File: config.mk
export PLATFORM = asap7
export DESIGN_NAME = data_exec_stage_md
export DESIGN_NICKNAME = d
export VERILOG_FILES = /design/src/rtl/data_exec_stage_md.sv
export SDC_FILE = /design/constraint.sdc
export NUM_CORES = 2
export LEC_CHECK = 0
export BUFFER_PORTS_ARGS = -buffer_cell BUFx4_ASAP7_75t_R
export CAP_MARGIN = 25
export CORE_UTILIZATION = 60
export CORNER = BC
export DETAILED_ROUTE_END_ITERATION = 12
export PLACE_DENSITY = 0.82
export SYNTH_ARGS = -nofsm -noshare
export SYNTH_HDL_FRONTEND = slang
export SYNTH_SLANG_ARGS = --single-unit
export TNS_END_PERCENT = 50
File: constraint.sdc
# times in ps, capacitances in fF
create_clock -name i_clk -period 725 [get_ports i_clk]
set_clock_uncertainty 5 [all_clocks]
set_input_delay 36.25 -clock i_clk [delete_from_list [all_inputs] [get_ports i_clk]]
set_output_delay 36.25 -clock i_clk [all_outputs]
set_load 3 [all_outputs]
File: src/rtl/data_exec_stage_md.sv
// RV execute stage: forward/ALU-source muxes, ALU and target adder (combinational, zero latency), plus an
// iterative M unit (XLEN+2 cycles, 2 for div-by-zero/overflow); o_stall holds the pipe while an M-op is in flight.
module data_exec_stage_md #(
  parameter  int XLEN    = 32,
  parameter  int NUM_FWD = 3,
  localparam int FSW     = $clog2(NUM_FWD + 1)
) (
  input  logic                    i_clk,
  input  logic                    i_rst_n,
  input  logic                    i_valid,
  input  logic                    i_flush,
  input  logic [XLEN-1:0]         i_rd1,
  input  logic [XLEN-1:0]         i_rd2,
  input  logic [XLEN-1:0]         i_immext,
  input  logic [XLEN-1:0]         i_pc,
  input  logic [NUM_FWD*XLEN-1:0] i_fwd_data,
  input  logic [FSW-1:0]          i_fwd_sel_a,
  input  logic [FSW-1:0]          i_fwd_sel_b,
  input  logic [3:0]              i_alu_control,
  input  logic                    i_src_a,
  input  logic                    i_src_b,
  input  logic                    i_pc_adder_src,
  input  logic                    i_md_en,
  input  logic [2:0]              i_md_op,
  output logic [XLEN-1:0]         o_result,
  output logic [XLEN-1:0]         o_memory_data,
  output logic [3:0]              o_alu_flags,
  output logic [XLEN-1:0]         o_pc_adder_result,
  output logic                    o_stall,
  output logic                    o_md_busy
);
  localparam int CW = $clog2(XLEN + 1);
  localparam int SW = $clog2(XLEN);
  localparam logic [XLEN-1:0] MIN_VAL = {1'b1, {(XLEN-1){1'b0}}};

  localparam logic [3:0] ALU_ADD = 4'd0, ALU_SUB = 4'd1, ALU_AND = 4'd2, ALU_OR  = 4'd3,
                         ALU_XOR = 4'd4, ALU_SLT = 4'd5, ALU_SLTU = 4'd6, ALU_SLL = 4'd7,
                         ALU_SRL = 4'd8, ALU_SRA = 4'd9;

  typedef enum logic [1:0] {S_IDLE, S_BUSY, S_DONE} state_t;

  logic [XLEN-1:0] fwd_a, fwd_b, src_a, src_b, b_eff, sum, alu_res;
  logic            carry, ovf, is_sub;
  logic [SW-1:0]   shamt;

  // sel values above NUM_FWD fall back to the regfile
  always_comb begin
    fwd_a = i_rd1;
    fwd_b = i_rd2;
    for (int k = 1; k <= NUM_FWD; k++) begin
      if (i_fwd_sel_a == FSW'(k)) fwd_a = i_fwd_data[(k-1)*XLEN +: XLEN];
      if (i_fwd_sel_b == FSW'(k)) fwd_b = i_fwd_data[(k-1)*XLEN +: XLEN];
    end
  end

  assign src_a  = i_src_a ? i_pc : fwd_a;
  assign src_b  = i_src_b ? i_immext : fwd_b;
  assign is_sub = (i_alu_control == ALU_SUB) || (i_alu_control == ALU_SLT) ||
                  (i_alu_control == ALU_SLTU);
  assign b_eff  = is_sub ? ~src_b : src_b;
  assign {carry, sum} = {1'b0, src_a} + {1'b0, b_eff} + {{XLEN{1'b0}}, is_sub};
  assign ovf    = (src_a[XLEN-1] == b_eff[XLEN-1]) && (sum[XLEN-1] != src_a[XLEN-1]);
  assign shamt  = src_b[SW-1:0];

  always_comb begin
    case (i_alu_control)
      ALU_ADD, ALU_SUB: alu_res = sum;
      ALU_AND:          alu_res = src_a & src_b;
      ALU_OR:           alu_res = src_a | src_b;
      ALU_XOR:          alu_res = src_a ^ src_b;
      ALU_SLT:          alu_res = XLEN'(sum[XLEN-1] ^ ovf);
      ALU_SLTU:         alu_res = XLEN'(!carry);
      ALU_SLL:          alu_res = src_a << shamt;
      ALU_SRL:          alu_res = src_a >> shamt;
      ALU_SRA:          alu_res = $signed(src_a) >>> shamt;
      default:          alu_res = src_b;
    endcase
  end

  assign o_alu_flags       = {alu_res[XLEN-1], alu_res == '0, carry, ovf};
  assign o_memory_data     = fwd_b;
  assign o_pc_adder_result = (i_pc_adder_src ? fwd_a : i_pc) + i_immext;

  state_t          state_q;
  logic [CW-1:0]   cnt_q;
  logic [XLEN-1:0] m_q, hi_q, lo_q, md_res;
  logic [2:0]      op_q;
  logic            neg_q_q, neg_r_q;

  logic            accept, sgn_a, sgn_b, a_neg, b_neg, is_div, div_zero, div_ovf;
  logic [XLEN-1:0] a_mag, b_mag, mul_hi_d, mul_lo_d, div_hi_d, div_lo_d;
  logic [XLEN:0]   mul_sum, div_sh, div_diff;
  logic            div_ge;
  logic [2*XLEN-1:0] prod, prod_s;

  assign accept   = (state_q == S_IDLE) && i_valid && i_md_en && !i_flush;
  assign sgn_a    = (i_md_op != 3'b011) && (i_md_op != 3'b101) && (i_md_op != 3'b111);
  assign sgn_b    = sgn_a && (i_md_op != 3'b010);
  assign a_neg    = sgn_a && fwd_a[XLEN-1];
  assign b_neg    = sgn_b && fwd_b[XLEN-1];
  assign a_mag    = a_neg ? -fwd_a : fwd_a;
  assign b_mag    = b_neg ? -fwd_b : fwd_b;
  assign is_div   = i_md_op[2];
  assign div_zero = is_div && (fwd_b == '0);
  assign div_ovf  = is_div && !i_md_op[0] && (fwd_a == MIN_VAL) && (fwd_b == '1);

  // Multiply: lo_q holds the multiplier and shifts out as product bits shift in
  assign mul_sum  = {1'b0, hi_q} + (lo_q[0] ? {1'b0, m_q} : '0);
  assign mul_hi_d = mul_sum[XLEN:1];
  assign mul_lo_d = {mul_sum[0], lo_q[XLEN-1:1]};

  // Divide: restoring; hi_q is the partial remainder, lo_q dividend bits become quotient bits
  assign div_sh   = {hi_q, lo_q[XLEN-1]};
  assign div_diff = div_sh - {1'b0, m_q};
  assign div_ge   = !div_diff[XLEN];
  assign div_hi_d = div_ge ? div_diff[XLEN-1:0] : div_sh[XLEN-1:0];
  assign div_lo_d = {lo_q[XLEN-2:0], div_ge};

  assign prod   = {hi_q, lo_q};
  assign prod_s = neg_q_q ? -prod : prod;

  always_comb begin
    case (op_q)
      3'b000:         md_res = prod_s[XLEN-1:0];
      3'b100, 3'b101: md_res = neg_q_q ? -lo_q : lo_q;
      3'b110, 3'b111: md_res = neg_r_q ? -hi_q : hi_q;
      default:        md_res = prod_s[2*XLEN-1:XLEN];
    endcase
  end

  always_ff @(posedge i_clk or negedge i_rst_n) begin
    if (!i_rst_n) begin
      state_q <= S_IDLE;
      cnt_q   <= '0;
      m_q     <= '0;
      hi_q    <= '0;
      lo_q    <= '0;
      op_q    <= '0;
      neg_q_q <= 1'b0;
      neg_r_q <= 1'b0;
    end else begin
      case (state_q)
        S_IDLE: if (accept) begin
          op_q    <= i_md_op;
          cnt_q   <= CW'(XLEN);
          hi_q    <= '0;
          neg_q_q <= a_neg ^ b_neg;
          neg_r_q <= a_neg;
          if (div_zero) begin
            state_q <= S_DONE;
            lo_q    <= '1;
            hi_q    <= fwd_a;
            neg_q_q <= 1'b0;
            neg_r_q <= 1'b0;
          end else if (div_ovf) begin
            state_q <= S_DONE;
            lo_q    <= MIN_VAL;
            neg_q_q <= 1'b0;
            neg_r_q <= 1'b0;
          end else begin
            state_q <= S_BUSY;
            m_q     <= is_div ? b_mag : a_mag;
            lo_q    <= is_div ? a_mag : b_mag;
          end
        end
        S_BUSY: if (i_flush) begin
          state_q <= S_IDLE;
        end else begin
          hi_q  <= op_q[2] ? div_hi_d : mul_hi_d;
          lo_q  <= op_q[2] ? div_lo_d : mul_lo_d;
          cnt_q <= cnt_q - CW'(1);
          if (cnt_q == CW'(1)) state_q <= S_DONE;
        end
        default: state_q <= S_IDLE;
      endcase
    end
  end

  assign o_stall   = i_rst_n && !i_flush && (accept || (state_q == S_BUSY));
  assign o_md_busy = (state_q == S_BUSY);
  assign o_result  = (state_q == S_DONE) ? md_res : alu_res;
endmodule

Word level (Yosys, flattened, before mapping)

Cells that the tools add are included.
W data, S select, Z words.

Output and inout bits: 102
Flip-flop bits (word level): 109
Input bits: 243
Logic and storage cells: 144

Mux-type cells: 46
$add $sub $neg: 11
Bitwise operators: 8
Reductions and logical operators: 35
Equal/unequal tests: 33
Shift-type cells: 3

Operators by type and width:

| kind                   | number |
|---|---|
| $mux W32               | 28 |
| $pmux W32 S9           | 1 |
| $neg A32 Y32           | 4 |
| $pmux W32 S2           | 2 |
| $pmux W32 S3           | 1 |
| $add A32 B32 Y33       | 2 |
| $eq A32 B32 Y1 const B | 2 |
| $logic_not A32 Y1      | 2 |
| $mux W64               | 1 |
| $neg A64 Y64           | 1 |
| $add A33 B1 Y33        | 1 |
| $sub A33 B32 Y33       | 1 |
| $add A32 B32 Y32       | 1 |
| $and A32 B32 Y32       | 1 |
| $not A32 Y32           | 1 |
| $or A32 B32 Y32        | 1 |
| $shl A32 B5 Y32        | 1 |
| $shr A32 B5 Y32        | 1 |
| $sshr A32 B5 Y32       | 1 |
| $xor A32 B32 Y32       | 1 |
| $eq A4 B3 Y1 const B   | 4 |
| $logic_and A1 B1 Y1    | 15 |
| $eq A3 B3 Y1 const B   | 4 |
| $mux W6                | 2 |
| other kinds (28)       | 57 |

Depth between registers and ports, before layout

Word-level depth: 14
Depth in mapped cells: 22
Depth with buffers taken out: 18

Worst setup path before layout

OpenSTA, ideal clock, no wires.

Kind: register to register
From: register lo_q[0]
To: register hi_q[30]
Path slack: 144.0 ps
Arrival: 561.1 ps
Period minus slack after synthesis: 581.0 ps
Data required time: 705.1 ps
Cell stages (with the launch flop): 23
Buffers on the path: 5
Library setup time: 14.9 ps
Cell sequence: DFFASRHQNx1 > BUFx3 > BUFx2 > BUFx2 > BUFx2 > BUFx2 > OR3x1 > FAx1 > FAx1 > OR2x2 > MAJx2 > OAI22x1 > AO221x1 > AO31x2 > AO22x1 > AO21x1 > AO32x1 > AND3x1 > AO32x1 > XNOR2x2 > OR4x1 > OA21x2 > NAND2x1

Word-level cells in the longest chain between the ends: 5

Ends and longest elaborated chain:

| what                   | line | text |
|---|---|---|
| start, declared        | 86   | `logic [XLEN-1:0] m_q, hi_q, lo_q, md_res;` |
| start signal, assigned | 163  | `lo_q <= is_div ? a_mag : b_mag;` |
| start signal, assigned | 170  | `lo_q <= op_q[2] ? div_lo_d : mul_lo_d;` |
| $mux W32               | 108  | `assign mul_sum = {1'b0, hi_q} + (lo_q[0] ? {1'b0, m_q} : '0);` |
| $add A32 B32 Y33       | 108  |  |
| $mux W32               | 169  | `hi_q <= op_q[2] ? div_hi_d : mul_hi_d;` |
| $mux W32               | 166  | `S_BUSY: if (i_flush) begin` |
| $pmux W32 S2           | 142  | `case (state_q)` |
| end signal, assigned   | 152  | `hi_q <= fwd_a;` |
| end signal, assigned   | 169  |  |
| end, declared          | 86   |  |

No other way between the ends. The select of a mux whose other input is x is not followed.
A chain may end at the register's enable or synchronous reset.

Worst setup path in the final report

From: input port i_fwd_sel_b[0]
To: output port o_alu_flags[2]

Word-level cells in the longest chain between the ends: 14
Elaborated cells between the ends (all ways): 24
Classes of those cells: 2 x add/sub; 5 x eq/ne; 3 x shift; 6 x mux; 5 x bitwise; 3 x reduce/logical

Ends and longest elaborated chain:

| what                   | line | text |
|---|---|---|
| start, declared        | 18   | `input logic [FSW-1:0] i_fwd_sel_b,` |
| $eq A2 B1 Y1           | 52   | `if (i_fwd_sel_b == FSW'(k)) fwd_b = i_fwd_data[(k-1)*XLEN +: XLEN];` |
| $mux W32 (2 in series) | 52   |  |
| $mux W32 (*)           | 52   |  |
| $mux W32 (*)           | 57   | `assign src_b = i_src_b ? i_immext : fwd_b;` |
| $not A32 Y32           | 60   | `assign b_eff = is_sub ? ~src_b : src_b;` |
| $mux W32               | 60   |  |
| $add A32 B32 Y33       | 61   | `assign {carry, sum} = {1'b0, src_a} + {1'b0, b_eff} + {{XLEN{1'b0}}, is_sub};` |
| $add A33 B1 Y33        | 61   |  |
| $ne A1 B1 Y1           | 62   | `assign ovf = (src_a[XLEN-1] == b_eff[XLEN-1]) && (sum[XLEN-1] != src_a[XLEN-1]);` |
| $logic_and A1 B1 Y1    | 62   |  |
| $xor A1 B1 Y1          | 71   | `ALU_SLT: alu_res = XLEN'(sum[XLEN-1] ^ ovf);` |
| $pmux W32 S9 (*)       | 66   | `case (i_alu_control)` |
| $logic_not A32 Y1 (*)  | 80   | `assign o_alu_flags = {alu_res[XLEN-1], alu_res == '0, carry, ovf};` |
| end, declared          | 27   | `output logic [3:0] o_alu_flags,` |

Mark *: on every way between the ends. The rest lies on a longest branch, timed or not.

==> impl_metrics.toml <==
[outcome]
status = "finished clean"

[die]
initial_core_util_pct = 60.9
pin_count = 345
num_rows = 104
die_y_microns = 30.4
core_sq_um = 796
die_area_sq_um = 926
die_x_microns = 30.4

[synth]
synthTopCellsByArea = "XNOR2x2, DFFASRHQNx1, AO21x1"
synth_cell_type_count = 54
synth-async-reset-ratio_pct = 100
synth_ff_type = "DFFASRHQNx1"
synth-compound-area-share_pct = 37.1
yosysTopAreaCell = "XNOR2x2"
syn_area_per_cell_sq_um = 0.111
syn_inst = 4351
synth-xor-area-share_pct = 13.4
ys_warn_count = 1
netlist_area_sq_um = 485
synth_top_area_share_pct = 10.8
seq_area_frac_synth_pct = 8.52
synth_comb_area_leader = "compound AO/OA/AOI/OAI gates"
synth_fa_ha_area_share_pct = 2.80
ys_ff_latch = 109
synth_simple_gate_area_share_pct = 29.6

[grt]
grt_pass1_vias = 38900
grt_pass1_wl_microns = 24700
grt_max_degree = 106
track_usage_pct = 21.9
grt-ovfl-total = 0

[hold_path]
hp-class = "primary input to flop"
min_to = "op_q[1]"
hold_path.startpoint = "i_md_op[1]"
min_path_cells = 2

[worst_setup_path]
reg2reg_depth = 18
crit_path_start_kind = "primary input"
r2r_setup_slack_ps = 162
critPathArrivalTime_ps = 590
crit_fanout = 75
r2r_end = "hi_q[30]"
required_ps = 684
critPathKind = "primary input to output pin"
r2r_start = "lo_q[0]"
end_kind = "output pin"
crit_start = "i_fwd_sel_b[0]"

[layout]
layout-drive-gt1-share_pct = 43.9
post-route-util_pct = 64.3
finalNetCount = 4751
num-fill-cells = 4455
syn_to_final_growth_pct = 5.65
antenna_cells = 0

[sta]
finalSetupViolCount = 0
maxSlewHeadroom_pct = 16.7
finalSetupTns_ps = 0
period_needed_ps = 632
hold_viol = 0
worstMarginPinSlew_ps = 267
max_freq_mhz = 1580
rsz0062_at_grt = "false"
finalMaxSlewViolations = 0
timing.final.crit_share_pct = 87.1

[clock_tree]
clk_pin_slew_ps = 16
clk_latency_ps = 49
holdBufCountCts = 1
clk_path_buf_depth = 2
post_cts_resized = 0
htreeDepth = 3
cts.sinks = 109
postCtsSetupRepairBufs = 0
cts_tree = "done"
cts_made_buffers = 9
cts_root_buffer = "BUFx8"

[placement]
routabilityCongestion = 0.724
hpwl_microns = 14500
portBuffers = 344

[power_and_ir_drop]
p_leak_nw = 338
p_per_area_nw_per_um2 = 7530
irDropWorstVdd_mv = 3.57
power_w = 0.00386

[route]
dr.pass1.iters = 5
via_per_inst = 9.89
routed_wl_microns = 17800
drc_errors = 0
drtIter0Drc = 1592
wl_per_cell_microns = 3.73
via_count = 47100
postRouteAntennaNets = 0

[job]
maxCapViolCount = 0
## layer usage
| layer | routed length, microns | part of all wire [%] | global-route usage [%] | up-vias |
|---|---|---|---|---|
| M1 | - | - | - | 15800 |
| M2 | 4980 | 28 | 47.7 | 24200 |
| M3 | 7610 | 43 | 39.9 | 6358 |
| M4 | 4230 | 24 | 14.2 | 771 |
| M5 | 913 | 5.1 | 6.17 | 37 |
| M6 | 34 | 0.19 | 0.168 | 4 |
| M7 | 17 | 0.096 | 0.198 | - |
## where the power goes
group	switching [W]	leakage (nW)	internal, W
Sequential	0.000215	12.9	0.000314
Clock	0.0000926	2.18	0.0000798
Combinational	0.00151	323	0.00165
## state kept, by name, summed over array words and instances, names as in the netlist
name     count
state_q      2
cnt_q        6
neg_r_q      1
m_q         32
op_q         3
hi_q        32
neg_q_q      1
lo_q        32
## Yosys cell counts (31+ instances only)
cell	number
AND3x1	197
OA211x2	188
BUFx2	313
AO32x1	39
OR2x2	106
OAI21x1	122
OR3x1	140
OA21x2	220
AND4x1	52
AOI21x1	100
NOR2x1	230
AOI211x1	39
AO221x1	105
XOR2x2	78
AO21x1	456
MAJx2	94
AO222x2	37
DFFASRHQNx1	109
NAND2x1	352
OR4x1	54
AND2x2	372
XNOR2x2	327
BUFx3	31
INVx1	286
## logic make-up after synthesis
logic type,Yosys count
fa+ha+maj,100
xor+xnor,405
flops,109
compound gates,1507
buf+inv,655
other cells,1
simple gates,1574
## final cells by class
class / count / area, sq um / area share (%)
multi-input cells: 3586 / 402 / 78.5
repair buffers: 396 / 40.9 / 7.98
tie cells: 109 / 4.77 / 0.931
clock inverters: 5 / 0.875 / 0.171
well taps: 261 / 7.61 / 1.49
inverters: 291 / 12.8 / 2.51
flip-flops and latches: 109 / 41.3 / 8.07
clock buffers: 11 / 2.04 / 0.399
## critical path, stage by stage
cell      delay (ps)
BUFx4             30
NOR2x1            68
AOI221x1          35
BUFx6f            31
AND2x2            44
OA211x2           29
AO221x1           30
AND2x2            21
AOI221x1          11
AO32x1            23
AND5x1            33
AND5x1            30
AND5x1            32
AND5x2            27
AND2x4            14
BUFx4             19
## how the worst max path moves through the flow
stage,to,slack (ps),cells past startpoint
finish,o_alu_flags[2],93,16
global route,o_alu_flags[2],96,20
CTS,o_result[22],120,15
detailed placement,o_alu_flags[2],121,20
global placement,o_alu_flags[2],127,20
floorplan,hi_q[30],144,22
## layout by cell type, fill, tap and decap left out, drive strengths merged, types with 122 or more instances in the layout
cell,count
AND3,200
OA211,188
NOR2,230
BUF,407
OA21,220
AO21,457
AND2,378
OR3,140
INV,294
OAI21,122
NAND2,355
XNOR2,327
## metrics by stage
stage	instances	instance area (sq um)	setup WS, ps	hold slack, ps
2_1_floorplan	4459	490	144	14.3
6_report	4768	512	93.4	5.56
5_1_grt	4768	512	96.5	3.76
3_3_place_gp	4747	508	127	40.8
4_1_cts	4767	512	120	1.17
3_5_place_dp	4750	509	121	39.8
No activity file was read; power rests on OpenSTA's default activity.
